==> config.mk <==
export PLATFORM = ihp-sg13g2
export DESIGN_NAME = dfr_axi_cfg_slave
export DESIGN_NICKNAME = d
export VERILOG_FILES = /design/src/rtl/dfr_axi_cfg_slave.sv
export SDC_FILE = /design/constraint.sdc
export NUM_CORES = 1
export LEC_CHECK = 0
export BUFFER_PORTS_ARGS = -buffer_cell sg13g2_buf_4
export CAP_MARGIN = 10
export CELL_PAD_IN_SITES_DETAIL_PLACEMENT = 0
export CELL_PAD_IN_SITES_GLOBAL_PLACEMENT = 1
export CORE_AREA = 18 18 347 383
export CTS_CLUSTER_SIZE = 8
export DETAILED_ROUTE_END_ITERATION = 6
export DIE_AREA = 0 0 365 401
export PLACE_DENSITY_LB_ADDON = 0.1
export SYNTH_ARGS = -nofsm -noshare
export SYNTH_HDL_FRONTEND = slang
export SYNTH_SLANG_ARGS = --single-unit
==> constraint.sdc <==
create_clock -name S_AXI_ACLK -period 22.6 [get_ports S_AXI_ACLK]
set_input_delay 4.52 -clock S_AXI_ACLK [delete_from_list [all_inputs] [get_ports S_AXI_ACLK]]
set_output_delay 4.52 -clock S_AXI_ACLK [all_outputs]
set_load 0.01 [all_outputs]
==> src/rtl/dfr_axi_cfg_slave.sv <==
// -----------------------------------------------------------------------------
// dfr_axi_cfg_slave
//   AXI4-Lite responder for the DFR core. It decodes the control/count register
//   window (region 0) and four memory windows (regions 1..4: input, reservoir,
//   weight, output). It holds the configuration registers and turns bus
//   accesses into single-beat word accesses on the DFR memory port.
//   One transaction is in flight at a time, and writes win over reads.
//
// Optional feature macro: DFR_AXI_SLVERR_EN
//   defined   : unmapped accesses, DEBUG writes and count-register writes
//               while busy answer SLVERR (2'b10). A memory-window address with
//               bits set above the memory word range counts as unmapped and
//               issues no memory strobe.
//   undefined : every response is OKAY and dropped writes are silent.
//
// Ports
//   S_AXI_ACLK / S_AXI_ARESET   clock, asynchronous active-high reset
//   S_AXI_AW*/W*/B*/AR*/R*      AXI4-Lite slave channels (WSTRB ignored)
//   busy                        core running; gates launch and count writes
//   debug_in                    value returned by the DEBUG register
//   ctrl_reg, ctrl_start        CTRL contents and one-cycle launch pulse
//   num_*                       count registers
//   mem_sel/mem_addr/mem_wr_en/mem_rd_en/mem_wdata/mem_rdata
//                               DFR memory port (word addressed)
// -----------------------------------------------------------------------------
module dfr_axi_cfg_slave #(
  parameter int C_S_AXI_DATA_WIDTH = 32,
  parameter int C_S_AXI_ADDR_WIDTH = 30,
  parameter int MEM_ADDR_WIDTH     = 16,
  parameter int MEM_RD_LATENCY     = 1
) (
  input  logic                            S_AXI_ACLK,
  input  logic                            S_AXI_ARESET,
  input  logic [C_S_AXI_ADDR_WIDTH-1:0]   S_AXI_AWADDR,
  input  logic                            S_AXI_AWVALID,
  output logic                            S_AXI_AWREADY,
  input  logic [C_S_AXI_DATA_WIDTH-1:0]   S_AXI_WDATA,
  input  logic [C_S_AXI_DATA_WIDTH/8-1:0] S_AXI_WSTRB,
  input  logic                            S_AXI_WVALID,
  output logic                            S_AXI_WREADY,
  output logic [1:0]                      S_AXI_BRESP,
  output logic                            S_AXI_BVALID,
  input  logic                            S_AXI_BREADY,
  input  logic [C_S_AXI_ADDR_WIDTH-1:0]   S_AXI_ARADDR,
  input  logic                            S_AXI_ARVALID,
  output logic                            S_AXI_ARREADY,
  output logic [C_S_AXI_DATA_WIDTH-1:0]   S_AXI_RDATA,
  output logic [1:0]                      S_AXI_RRESP,
  output logic                            S_AXI_RVALID,
  input  logic                            S_AXI_RREADY,
  input  logic                            busy,
  input  logic [C_S_AXI_DATA_WIDTH-1:0]   debug_in,
  output logic [C_S_AXI_DATA_WIDTH-1:0]   ctrl_reg,
  output logic                            ctrl_start,
  output logic [C_S_AXI_DATA_WIDTH-1:0]   num_init_samples,
  output logic [C_S_AXI_DATA_WIDTH-1:0]   num_train_samples,
  output logic [C_S_AXI_DATA_WIDTH-1:0]   num_test_samples,
  output logic [C_S_AXI_DATA_WIDTH-1:0]   num_steps_per_sample,
  output logic [C_S_AXI_DATA_WIDTH-1:0]   num_init_steps,
  output logic [C_S_AXI_DATA_WIDTH-1:0]   num_train_steps,
  output logic [C_S_AXI_DATA_WIDTH-1:0]   num_test_steps,
  output logic [1:0]                      mem_sel,
  output logic [MEM_ADDR_WIDTH-1:0]       mem_addr,
  output logic                            mem_wr_en,
  output logic                            mem_rd_en,
  output logic [C_S_AXI_DATA_WIDTH-1:0]   mem_wdata,
  input  logic [C_S_AXI_DATA_WIDTH-1:0]   mem_rdata
);

  localparam int AW = C_S_AXI_ADDR_WIDTH;
  localparam int DW = C_S_AXI_DATA_WIDTH;
  localparam logic [1:0] RESP_OKAY = 2'b00;
`ifdef DFR_AXI_SLVERR_EN
  localparam logic [1:0] RESP_ERR  = 2'b10;
`else
  localparam logic [1:0] RESP_ERR  = 2'b00;
`endif
  localparam logic [2:0] RD_LAT = 3'(MEM_RD_LATENCY);

  typedef enum logic [2:0] {IDLE, WR_MEM, WR_RESP, RD_WAIT, RD_RESP} state_t;

  state_t            state_q;
  logic              awready_q, arready_q, bvalid_q, rvalid_q;
  logic [1:0]        bresp_q, rresp_q;
  logic [DW-1:0]     rdata_q;
  logic [AW-1:2]     waddr_q;
  logic [DW-1:0]     wdata_q;
  logic [DW-1:0]     ctrl_q;
  logic [DW-1:0]     cnt_q [7];
  logic              ctrl_start_q;
  logic [1:0]        mem_sel_q;
  logic [MEM_ADDR_WIDTH-1:0] mem_addr_q;
  logic [DW-1:0]     mem_wdata_q;
  logic              mem_wr_en_q, mem_rd_en_q;
  logic [2:0]        lat_q;

  // True when the address falls in one of the four memory windows.
  function automatic logic is_mem_win(input logic [29:0] a);
    logic hit;
    hit = (a[29:24] >= 6'd1) && (a[29:24] <= 6'd4);
`ifdef DFR_AXI_SLVERR_EN
    hit = hit && ((a[23:0] >> (MEM_ADDR_WIDTH + 2)) == 24'd0);
`endif
    return hit;
  endfunction

  // Region 1..4 maps to memory select 0..3.
  function automatic logic [1:0] sel_of(input logic [29:0] a);
    return a[25:24] - 2'd1;
  endfunction

  logic          rd_mem_d, rd_err_d, wr_mem_d;
  logic [DW-1:0] rd_data_d;
  logic [2:0]    wr_idx_d;
  logic          unused_bits;

  assign rd_mem_d    = is_mem_win(S_AXI_ARADDR[29:0]);
  assign wr_mem_d    = is_mem_win({waddr_q[29:2], 2'b00});
  // Word offsets 0x08..0x20 land on count slots 0..6 (0x20 wraps [4:2] to 0).
  assign wr_idx_d    = waddr_q[4:2] - 3'd2;
  assign unused_bits = ^{S_AXI_WSTRB, S_AXI_AWADDR[1:0], S_AXI_ARADDR[1:0]};

  always_comb begin
    rd_data_d = '0;
    rd_err_d  = 1'b0;
    if (S_AXI_ARADDR[29:24] == 6'd0) begin
      case (S_AXI_ARADDR[23:2])
        22'd0:   rd_data_d = {ctrl_q[DW-1:1], busy};
        22'd1:   rd_data_d = debug_in;
        22'd2:   rd_data_d = cnt_q[0];
        22'd3:   rd_data_d = cnt_q[1];
        22'd4:   rd_data_d = cnt_q[2];
        22'd5:   rd_data_d = cnt_q[3];
        22'd6:   rd_data_d = cnt_q[4];
        22'd7:   rd_data_d = cnt_q[5];
        22'd8:   rd_data_d = cnt_q[6];
        default: rd_err_d  = 1'b1;
      endcase
    end else if (!rd_mem_d) begin
      rd_err_d = 1'b1;
    end
  end

  always_ff @(posedge S_AXI_ACLK or posedge S_AXI_ARESET) begin
    if (S_AXI_ARESET) begin
      state_q      <= IDLE;
      awready_q    <= 1'b0;
      arready_q    <= 1'b0;
      bvalid_q     <= 1'b0;
      rvalid_q     <= 1'b0;
      bresp_q      <= RESP_OKAY;
      rresp_q      <= RESP_OKAY;
      rdata_q      <= '0;
      waddr_q      <= '0;
      wdata_q      <= '0;
      ctrl_q       <= '0;
      for (int i = 0; i < 7; i++) cnt_q[i] <= '0;
      ctrl_start_q <= 1'b0;
      mem_sel_q    <= '0;
      mem_addr_q   <= '0;
      mem_wdata_q  <= '0;
      mem_wr_en_q  <= 1'b0;
      mem_rd_en_q  <= 1'b0;
      lat_q        <= '0;
    end else begin
      awready_q    <= 1'b0;
      arready_q    <= 1'b0;
      ctrl_start_q <= 1'b0;
      mem_wr_en_q  <= 1'b0;
      mem_rd_en_q  <= 1'b0;
      case (state_q)
        IDLE: begin
          if (awready_q) begin
            // AW/W handshake completes on this edge: act on the latched write.
            if (wr_mem_d) begin
              mem_sel_q   <= sel_of({waddr_q[29:2], 2'b00});
              mem_addr_q  <= waddr_q[MEM_ADDR_WIDTH+1:2];
              mem_wdata_q <= wdata_q;
              mem_wr_en_q <= 1'b1;
              state_q     <= WR_MEM;
            end else begin
              bresp_q <= RESP_OKAY;
              if (waddr_q[29:24] == 6'd0) begin
                case (waddr_q[23:2])
                  22'd0: begin
                    ctrl_q       <= wdata_q;
                    ctrl_start_q <= wdata_q[0] & ~busy;
                  end
                  22'd2, 22'd3, 22'd4, 22'd5, 22'd6, 22'd7, 22'd8: begin
                    if (busy) bresp_q <= RESP_ERR;
                    else      cnt_q[wr_idx_d] <= wdata_q;
                  end
                  default: bresp_q <= RESP_ERR;  // DEBUG or unmapped offset
                endcase
              end else begin
                bresp_q <= RESP_ERR;
              end
              bvalid_q <= 1'b1;
              state_q  <= WR_RESP;
            end
          end else if (S_AXI_AWVALID && S_AXI_WVALID) begin
            awready_q <= 1'b1;
            waddr_q   <= S_AXI_AWADDR[AW-1:2];
            wdata_q   <= S_AXI_WDATA;
          end else if (S_AXI_ARVALID) begin
            arready_q <= 1'b1;
            if (rd_mem_d) begin
              // Strobe the memory alongside ARREADY to keep read latency minimal.
              mem_sel_q   <= sel_of(S_AXI_ARADDR[29:0]);
              mem_addr_q  <= S_AXI_ARADDR[MEM_ADDR_WIDTH+1:2];
              mem_rd_en_q <= 1'b1;
              lat_q       <= '0;
              state_q     <= RD_WAIT;
            end else begin
              rdata_q <= rd_data_d;
              rresp_q <= rd_err_d ? RESP_ERR : RESP_OKAY;
              state_q <= RD_RESP;
            end
          end
        end
        WR_MEM: begin
          bresp_q  <= RESP_OKAY;
          bvalid_q <= 1'b1;
          state_q  <= WR_RESP;
        end
        WR_RESP: begin
          if (S_AXI_BREADY) begin
            bvalid_q <= 1'b0;
            state_q  <= IDLE;
          end
        end
        RD_WAIT: begin
          if (lat_q == RD_LAT) begin
            rdata_q  <= mem_rdata;
            rresp_q  <= RESP_OKAY;
            rvalid_q <= 1'b1;
            state_q  <= RD_RESP;
          end else begin
            lat_q <= lat_q + 3'd1;
          end
        end
        RD_RESP: begin
          // Register reads arrive here with RVALID still low; raise it one cycle later.
          if (!rvalid_q) begin
            rvalid_q <= 1'b1;
          end else if (S_AXI_RREADY) begin
            rvalid_q <= 1'b0;
            state_q  <= IDLE;
          end
        end
        default: state_q <= IDLE;
      endcase
    end
  end

  assign S_AXI_AWREADY        = awready_q;
  assign S_AXI_WREADY         = awready_q;
  assign S_AXI_BRESP          = bresp_q;
  assign S_AXI_BVALID         = bvalid_q;
  assign S_AXI_ARREADY        = arready_q;
  assign S_AXI_RDATA          = rdata_q;
  assign S_AXI_RRESP          = rresp_q;
  assign S_AXI_RVALID         = rvalid_q;
  assign ctrl_reg             = ctrl_q;
  assign ctrl_start           = ctrl_start_q;
  assign num_init_samples     = cnt_q[0];
  assign num_train_samples    = cnt_q[1];
  assign num_test_samples     = cnt_q[2];
  assign num_steps_per_sample = cnt_q[3];
  assign num_init_steps       = cnt_q[4];
  assign num_train_steps      = cnt_q[5];
  assign num_test_steps       = cnt_q[6];
  assign mem_sel              = mem_sel_q;
  assign mem_addr             = mem_addr_q;
  assign mem_wr_en            = mem_wr_en_q;
  assign mem_rd_en            = mem_rd_en_q;
  assign mem_wdata            = mem_wdata_q;

endmodule

==> metrics.txt, run 1 <==
Mean Syn Cell Area 22.4 µm²; CTS tree built; critical path, cell by cell buf_4, nor4_1, nand3_1, nor2_2, buf_1, buf_1, buf_1, a221oi_1, a221oi_1; normalized max-slew margin 63.9%; Post-CTS Setup Bufs 0; Net Switching 447 µW; WP buf/inv 4; Final ANT Viol Nets 0; vias 14900; largest net degree at the start of global routing 9; Reg area 20100 µm²; power share of the clock group 30.4%; Fmax achieved between 100 and 150 MHz; Layout Cells excl Fill 2201; Synth Register Bits approximately 410; final cycle utilization of the critical path 30.9%; Hold Worst Slack around 0.30 ns; Mapped Cells between 1500 and 2000; proportion of layout cells with a drive suffix above 1 26.5%; Most used DFF post-synth dfrbpq_1; final setup vio count 0; core footprint around 120000 µm²; sequential power share between 50 and 60%; crit path time final roughly 7 ns; max-fanout violation count 0; final WL 124000 µm; Detailed Place HPWL 101000 µm; Die ar. 146000 µm²; Ant. Diodes 0; cts hold-fix bufs 0; Worst EP arrival between 7 and 8 ns; Crit Path Max Fanout 8; Net Sw Frac 20.7%; CTS sink cnt 411; status finished clean; first-pass GRT wire length 167000 µm; Yosys top cell by area dfrbpq_1; Overflow after GRT 0; port buffer count ~510; Final WS setup 15.62 ns; Hold Vio Cnt, Final 0; Initial Util 29.7%; fin. max-slew vios 0; vias in the first global route 16300; clk root buf buf_16; Worst setup EP type flop; slowest CP cell nor4_1; Tightest Pin Transition 0.905 ns; pwr/cell area 47.7 nW/µm²; Max Clock Skew around 0.0071 ns; Most common cell on crit path buf_1; CP Launch Type input pin; initial antenna violation count 1; Die X 365 µm; Crit path max-delay family simple AND/OR/NAND/NOR gates; # Taps 0; P_int about 1700 µW; post-synth top area share 57.0%; Layout area overhead 28.5%; CTS resizes 0; CTS Buf Count 61; worst path required time 22.75 ns; final net count between 2000 and 2500; Cell variety after synth 34; multi-input logic area 13100 µm²; initial DRC count 973; Top-Level Pins 518; WL/cell around 57 µm; Row Count 96; type of the worst min-delay path reg -> reg; Fillers roughly 7300; DR vias/cell approximately 6.8; post-synthesis sequential area ratio 57.0%; H-tree depth 3; RePlAce Congestion 0.576; Pleak 4.96 µW; top post-synthesis cells by area dfrbpq_1, mux2_1, a221oi_1; RSZ-0062 raised after global routing false; Peak VDD IR 1040 µV; Cells after DPL about 2100; GRT Util Overall 10.8%; Fin Setup TNS 0 ns; # Max-Cap Violations 0; Remaining DRCs 0; DRT Pass-1 Iters 5; CTS Buffer Depth 3; DIE HEIGHT 401 µm; most frequent cell after synthesis dfrbpq_1; WS Path Type in -> reg; CP max stage delay 0.51 ns; YS warnings 1; Worst-Skew Late Latency 0.30 ns; Comb power frac between 10% and 20%; commonest cells in the netlist dfrbpq_1, mux2_1, buf_1; Setup WS pre-CTS 15.24 ns; clock-pin slew on the worst setup and hold paths 0.03 ns; cell area after synthesis around 35000 µm²
## area by class of cell
cell class | count | area share [%]
clock buffer | 66 | 6.59
sequential | 411 | 44.3
multi-input combinational | 964 | 28.9
tie | 4 | 0.0639
timing repair buffer | 737 | 19.8
inverter | 19 | 0.228
## stage by stage
stage	instance area, µm²	power (µW)	util, %
3_3_place_gp	42400	1520	35.6
5_1_grt	45400	2230	38.1
4_1_cts	45400	2170	38.1
3_5_place_dp	42400	1520	35.6
2_1_floorplan	35400	1380	-
6_report	45400	2160	38.1
## routing by layer
metal	global-route usage, %	wire length (µm)
Metal2	24.4	61400
Metal3	19.3	61300
Metal4	0.0230	1560
Metal5	0	29
## cell usage in the layout, fill, tap and decap left out, drive strengths merged
master / netlist / layout
nor2: 50 / 50
nand2: 61 / 61
dfrbpq: 411 / 411
a22oi: 67 / 67
nand4: 20 / 20
and2: 20 / 20
a21oi: 54 / 54
nor4: 19 / 19
xnor2: 1 / 1
or2: 5 / 5
tielo: 1 / 4
nor2b: 22 / 22
nand3b: 24 / 24
nand3: 34 / 34
o21ai: 40 / 40
mux2: 410 / 410
xor2: 1 / 1
a221oi: 63 / 63
buf: 185 / 803
and4: 7 / 7
a21o: 11 / 11
inv: 19 / 19
nor3: 17 / 17
nand2b: 18 / 18
and3: 14 / 14
or3: 6 / 6
## worst reg2reg max path, delay by kind of cell (launching register included)
| kind | cells | stage delay, ns |
|---|---|---|
| buffers and inverters | 3 | 0.95 |
| flip-flops | 1 | 0.17 |
| multiplexers | 1 | 0.19 |
| AND/OR/NAND/NOR | 4 | 1.72 |
## worst paths after layout
check	from	to	slack (ns)	cells past startpoint
worst min-delay path	S_AXI_RDATA[1]	S_AXI_RDATA[1]	0.30	2
worst min register to register	S_AXI_RDATA[1]	S_AXI_RDATA[1]	0.30	2
min in group asynchronous	S_AXI_ARESET	num_train_samples[9]	4.72	3
worst max-delay path	S_AXI_ARADDR[22]	S_AXI_RDATA[21]	15.62	9
worst max register to register	waddr_q[29]	num_test_steps[14]	19.44	8
max in group asynchronous	S_AXI_ARESET	ctrl_reg[22]	16.50	8
## power groups by stage
stage | logic [µW] | clock network, µW | registers (µW)
floorplan | 178 | 0 | 1200
global placement | 318 | 0 | 1200
detailed placement | 320 | 0 | 1200
CTS | 321 | 658 | 1190
global route | 346 | 683 | 1200
finish | 315 | 657 | 1190
## cells by family after synthesis
kind of cell | after synthesis | synth area share, %
buf+inv | 204 | 5.84
other cells | 1 | 0.0205
mux | 410 | 21.0
simple gates | 317 | 8.60
xor+xnor | 2 | 0.0821
compound gates | 235 | 7.45
flops | 411 | 57.0
Power figures use the tool's default switching activity.
==> run 2: changes to the inputs <==
ABC_AREA = 1   (was unset)
CORE_AREA = 18 18 343 378   (was 18 18 347 383)
DIE_AREA = 0 0 361 396   (was 0 0 365 401)
clock period = 6.02 ns   (was 22.6 ns; I/O delays follow)
==> run 2 against run 1 <==
  * Area after synthesis shrank 2.2%
  * Routed wire length decreased by 7.0%
  * Synthesized cell count rose by 31%
  * Largest cell class unchanged
  * Largest power group unchanged
==> metrics.txt, run 2 <==
status finished clean; Crit Path Max Fanout 8 (unchanged); cts hold-fix bufs 0 (unchanged); Tightest Pin Transition 0.792 ns (-0.113 ns); multi-input logic area 12300 µm² (-6.7%); commonest non-fill, non-tap cell in the layout nand2_1; Fillers 7386 (+1.2%); CTS tree built; Comb power frac 15.5% (+1.0 points); power share of the clock group 29.5% (-0.9 points); Row Count 95 (-1.0%); Net Switching 1750 µW (+290%); Reg area 20100 µm² (unchanged); Max Clock Skew 0.00709 ns (-0.0000559 ns); Overflow after GRT 0 (unchanged); Top-Level Pins 518 (unchanged); Hold Vio Cnt, Final 0 (unchanged); final setup vio count 0 (unchanged); normalized max-slew margin 68.4% (+4.5 points); most frequent cell after synthesis nand2_1; RSZ-0062 raised after global routing false; Remaining DRCs 0 (unchanged); final cycle utilization of the critical path approximately 58%; worst path required time 6.19 ns (-16.56 ns); Die ar. 143000 µm² (-2.3%); largest net degree at the start of global routing 9 (unchanged); CTS sink cnt 411 (unchanged); vias 16500 (+11%); Fmax achieved about 290 MHz; Mapped Cells 2069 (+31%); cell area after synthesis 34600 µm² (-2.2%); Hold Worst Slack 0.298 ns (-0.00512 ns); commonest cells in the netlist nand2_1, dfrbpq_1, o21ai_1; Post-CTS Setup Bufs 0 (unchanged); # Max-Cap Violations 0 (unchanged); pwr/cell area 184 nW/µm² (+290%); Net Sw Frac 21.2% (+0.52 points); H-tree depth 3 (unchanged); sequential power share 54.9% (-0.2 points); Initial Util 29.7% (about the same); WS Path Type in -> reg; Cell variety after synth 31 (-8.8%); Mean Syn Cell Area 16.7 µm² (-25%); GRT Util Overall 10.3% (-0.54 points); post-synth top area share 58.3% (+1.3 points); type of the worst min-delay path reg -> reg; Final ANT Viol Nets 0 (unchanged); final instance area 45200 µm² (-0.59%); Metal3 wire length 60600 µm (-1.2%); Detailed Place HPWL 94200 µm (-6.5%); initial antenna violation count 0 (-1); RePlAce Congestion 0.588 (+1.9%); initial DRC count 728 (-25%); fin. max-slew vios 0 (unchanged); final net count 2943 (+24%); placed cell area 42200 µm² (-0.63%); CTS Buffer Depth 3 (unchanged); max-fanout violation count 0 (unchanged); Most used DFF post-synth dfrbpq_1; Layout area overhead 30.7%; Peak VDD IR 7490 µV (+620%); first-pass GRT wire length 160000 µm (-4.3%); DIE HEIGHT 396 µm (-1.2%); clk root buf buf_16; final WL 116000 µm (-7.0%); Worst EP arrival 3.65 ns (-3.48 ns); DR vias/cell 5.95 (-12%); vias in the first global route 17500 (+7.3%); port buffer count 505 (unchanged); CTS resizes 0 (unchanged); Ant. Diodes 0 (unchanged); top post-synthesis cells by area dfrbpq_1, nand2_1, o21ai_1; Die X 361 µm (-1.1%); Worst-Skew Late Latency 0.29 ns (about the same); WL Metal2 54300 µm (-12%); # Taps 0 (unchanged); proportion of layout cells with a drive suffix above 1 21.6% (-4.9 points); crit path time final around 3.5 ns; commonest non-fill, non-tap cells in the layout nand2_1, buf_4, dfrbpq_1, o21ai_1, buf_1; Worst setup EP type flop; Fin Setup TNS 0 ns (unchanged); post-synthesis sequential area ratio 58.3% (+1.3 points); P_int 6530 µW (+280%); core footprint 117000 µm² (-2.2%); YS warnings 1 (unchanged); Synth Register Bits 411 (unchanged); WL/cell 41.7 µm (-26%); clock-pin slew on the worst setup and hold paths 0.02 ns (about the same); Yosys top cell by area dfrbpq_1; routed wl Metal4 823 µm (-47%); CTS Buf Count 61 (unchanged); DRT Pass-1 Iters 5 (unchanged); Pleak 4.76 µW (-4.1%); CP Launch Type input pin
[run 2: cell types whose count changed in the layout (fill, tap and decap cells not counted), sizes merged, moves of 26 or more]
cell,delta
nand2,+511
mux2,-379
o21ai,+291
nor2,+92
nand3,+69
nor2b,+67
a22oi,-66
a221oi,-63
inv,+59
a21oi,+52
buf,+38
nor3,+26
[run 2: critical path: stages]
cell     delay [ns]
buf_4          0.06
nor2_2         0.06
nand3_1        0.20
nor3_2         0.61
nand2_2        0.41
buf_1          0.29
buf_1          0.20
buf_1          0.21
nor2b_1        0.09
nor3_1         0.05
nand2_1        0.10
nand2_1        0.08
a21oi_1        0.08
[run 2: final cells by class]
cell class / count / area share [%]
tie: 4 / 0.0643
multi-input combinational: 1444 / 27.2
timing repair buffer: 775 / 20.6
clock buffer: 66 / 6.63
sequential: 411 / 44.6
inverter: 78 / 0.985
[run 2: path summary, 6_finish.rpt]
check	start	endpoint	slack, ns	cells after the start
setup / recovery	S_AXI_ARADDR[18]	S_AXI_RDATA[8]	2.54	13
hold / removal	mem_addr[15]	mem_addr[15]	0.30	2
setup reg to reg	waddr_q[7]	num_train_samples[15]	3.42	10
hold reg to reg	mem_addr[15]	mem_addr[15]	0.30	2
max in group asynchronous	S_AXI_ARESET	num_test_steps[19]	3.28	8
min in group asynchronous	S_AXI_ARESET	num_test_samples[0]	1.42	3
[run 2: power groups by stage]
stage	clock (µW)	sequential (µW)	combinational, µW
after floorplan	0	4610	564
after global placement	0	4580	1290
after detailed placement	0	4580	1310
after CTS	2470	4550	1310
after global routing	2560	4590	1430
final	2450	4550	1290
[run 2: per-layer routing]
layer | up-vias | part of all wire (%) | global-route usage [%]
Metal1 | 8547 | - | -
Metal2 | 7840 | 47 | 22.0
Metal3 | 135 | 52 | 19.3
Metal4 | 0 | 0.71 | 0
Metal5 | - | 0 | 0
[run 2: cells by family after synthesis]
kind of cell | count (synthesis) | share of synthesized area [%]
and+or+nand+nor | 971 | 22.2
AOI/OAI and AO/OA | 440 | 11.6
DFF | 411 | 58.3
buffers and inverters | 213 | 6.24
muxes | 31 | 1.63
xor gates and xnor gates | 2 | 0.0840
other | 1 | 0.0210
[run 2: metrics by stage]
stage | std cells | worst slack [ns] | power, µW | utilization, %
global placement | 2712 | 2.12 | 5870 | 36.2
finish | 2778 | 2.54 | 8290 | 38.7
global route | 2778 | 2.29 | 8570 | 38.7
detailed placement | 2712 | 2.09 | 5890 | 36.2
floorplan | 2072 | 1.13 | 5170 | -
CTS | 2778 | 2.48 | 8330 | 38.7
==> run 3: changes to the inputs <==
ABC_AREA = 0   (was 1)
CORE_AREA = 18 18 347 383   (was 18 18 343 378)
DIE_AREA = 0 0 365 401   (was 0 0 361 396)
clock period = 2.85 ns   (was 6.02 ns; I/O delays follow)
==> run 3 against run 2 <==
  * Count of clock-buffer cells in the layout unchanged
  * Combinational power increased by 97%
  * Routed wire length increased by 8.1%
==> metrics.txt, run 3 (same netlist as run 1, synthesis figures left out) <==
vias 14900 (-9.6%); Layout area overhead 29.9%; slowest CP cell nand4_1; Hold Vio Cnt, Final 0 (unchanged); CP Launch Type flop; crit path time final approximately 2.3 ns; port buffer count 505 (unchanged); CTS Buffer Depth 3 (unchanged); clock-pin slew on the worst setup and hold paths 0.03 ns (about the same); worst path required time 3.03 ns (-3.16 ns); Power, Total 17200 µW (+110%); Hold Worst Slack 0.308 ns (+0.00968 ns); Detailed Place HPWL 102000 µm (+7.8%); Fmax achieved 427 MHz; Max Clock Skew 0.0105 ns (+0.00337 ns); CTS tree built; first-pass GRT wire length 167000 µm (+4.6%); CP max stage delay 0.38 ns (-0.23 ns); DR vias/cell 6.66 (+12%); initial DRC count 804 (+10%); WS Path Type reg -> reg; commonest non-fill, non-tap cell in the layout buf_4; # Max-Cap Violations 0 (unchanged); fin. max-slew vios 0 (unchanged); critical path, cell by cell nor3_1, nand3_1, nor4_2, nand4_1, buf_2, buf_1, mux2_1; WL/cell 55.8 µm (+34%); type of the worst min-delay path reg -> reg; final setup vio count 0 (unchanged); Fin Setup TNS 0 ns (unchanged); Row Count 96 (+1.1%); GRT Util Overall 10.9% (+0.56 points); Worst setup EP type flop; WL Metal2 61500 µm (+13%); Remaining DRCs 0 (unchanged); Final ANT Viol Nets 0 (unchanged); pwr/cell area 375 nW/µm² (+100%); routed wl Metal4 1770 µm (+120%); final cycle utilization of the critical path 82.2%; Crit path max-delay family simple AND/OR/NAND/NOR gates; clk root buf buf_16; Overflow after GRT 0 (unchanged); largest net degree at the start of global routing 9 (unchanged); hold wc startpoint S_AXI_BVALID; final net count 2407 (-18%); normalized max-slew margin 76.5% (+8.1 points); initial antenna violation count 0 (unchanged); R2R Path Start waddr_q[29]; Post-CTS Setup Bufs 0 (unchanged); CP startpoint waddr_q[29]; DIE HEIGHT 401 µm (+1.3%); vias in the first global route 16400 (-6.3%); max-fanout violation count 0 (unchanged); Worst EP arrival 2.52 ns (-1.13 ns); WP buf/inv 2 (-2); Pleak 4.93 µW (+3.6%); commonest non-fill, non-tap cells in the layout buf_4, dfrbpq_1, mux2_1, buf_1, a22oi_1; Tightest Pin Transition 0.589 ns (-0.203 ns); CTS resizes 0 (unchanged); Peak VDD IR 8750 µV (+17%); Top-Level Pins 518 (unchanged); RePlAce Congestion 0.579 (-1.5%); cts hold-fix bufs 0 (unchanged); # Taps 0 (unchanged); proportion of layout cells with a drive suffix above 1 28.1% (+6.4 points); Worst-Skew Late Latency 0.30 ns (about the same); CTS sink cnt 411 (unchanged); final WL 125000 µm (+8.1%); Die X 365 µm (+1.1%); core footprint 119000 µm² (+2.2%); DRT Pass-1 Iters 5 (unchanged); Crit Path Max Fanout 8 (unchanged); RSZ-0062 raised after global routing false; status finished clean; Metal3 wire length 61800 µm (+2.1%); CTS Buf Count 61 (unchanged); Initial Util 29.7% (about the same); Die ar. 146000 µm² (+2.4%); H-tree depth 3 (unchanged)
[run 3: changes by cell type in the layout (fill, tap and decap cells not counted), sizes merged, moves of 66 or more]
cell | previous run | this run
nand2 | 572 | 61
mux2 | 31 | 410
o21ai | 331 | 40
nor2 | 142 | 50
nand3 | 103 | 34
nor2b | 89 | 22
a22oi | 1 | 67
[run 3: power by group]
group / switching, µW / internal, µW
combinational: 1320 / 1230
sequential: 432 / 9010
clock: 1860 / 3360
total: 3610 / 13600
[run 3: worst paths after layout]
check / to / slack (ns) / depth (start not counted)
setup / recovery: num_test_steps[30] / 0.51 / 7
hold / removal: S_AXI_BVALID / 0.31 / 2
setup reg to reg: num_test_steps[30] / 0.51 / 7
hold reg to reg: S_AXI_BVALID / 0.31 / 2
max in group asynchronous: num_train_steps[28] / 1.47 / 6
min in group asynchronous: mem_wr_en / 0.54 / 2
[run 3: tightest hold or removal path: stages (launching register included)]
cell and delay [ns]:
dfrbpq_1 0.19, nand2_1 0.04, o21ai_1 0.04
[run 3: through the flow]
stage                     setup slack [ns]  instance area (µm²)  util, %  std cells
after floorplan                      0.299                35400        -       1583
after global placement               0.242                42900     36.0       2176
after detailed placement             0.214                42900     36.0       2176
after CTS                            0.437                45900     38.5       2242
after global routing                 0.328                45900     38.5       2242
final                                0.507                45900     38.5       2243
[run 3: cell type report]
cell class,count,area (µm²)
multi-input combinational,964,13100
inverter,19,109
timing repair buffer,778,9510
clock buffer,66,2990
fill,7294,73200
antenna,1,5.44
sequential,411,20100
tie,4,29.0
[run 3: layer usage]
metal | global-route usage, % | part of all wire [%] | vias to the layer above
Metal2 | 24.5 | 49 | 7333
Metal5 | 0 | 0.00080 | -
Metal3 | 19.2 | 49 | 219
Metal1 | - | - | 7382
Metal4 | 0.147 | 1.4 | 2
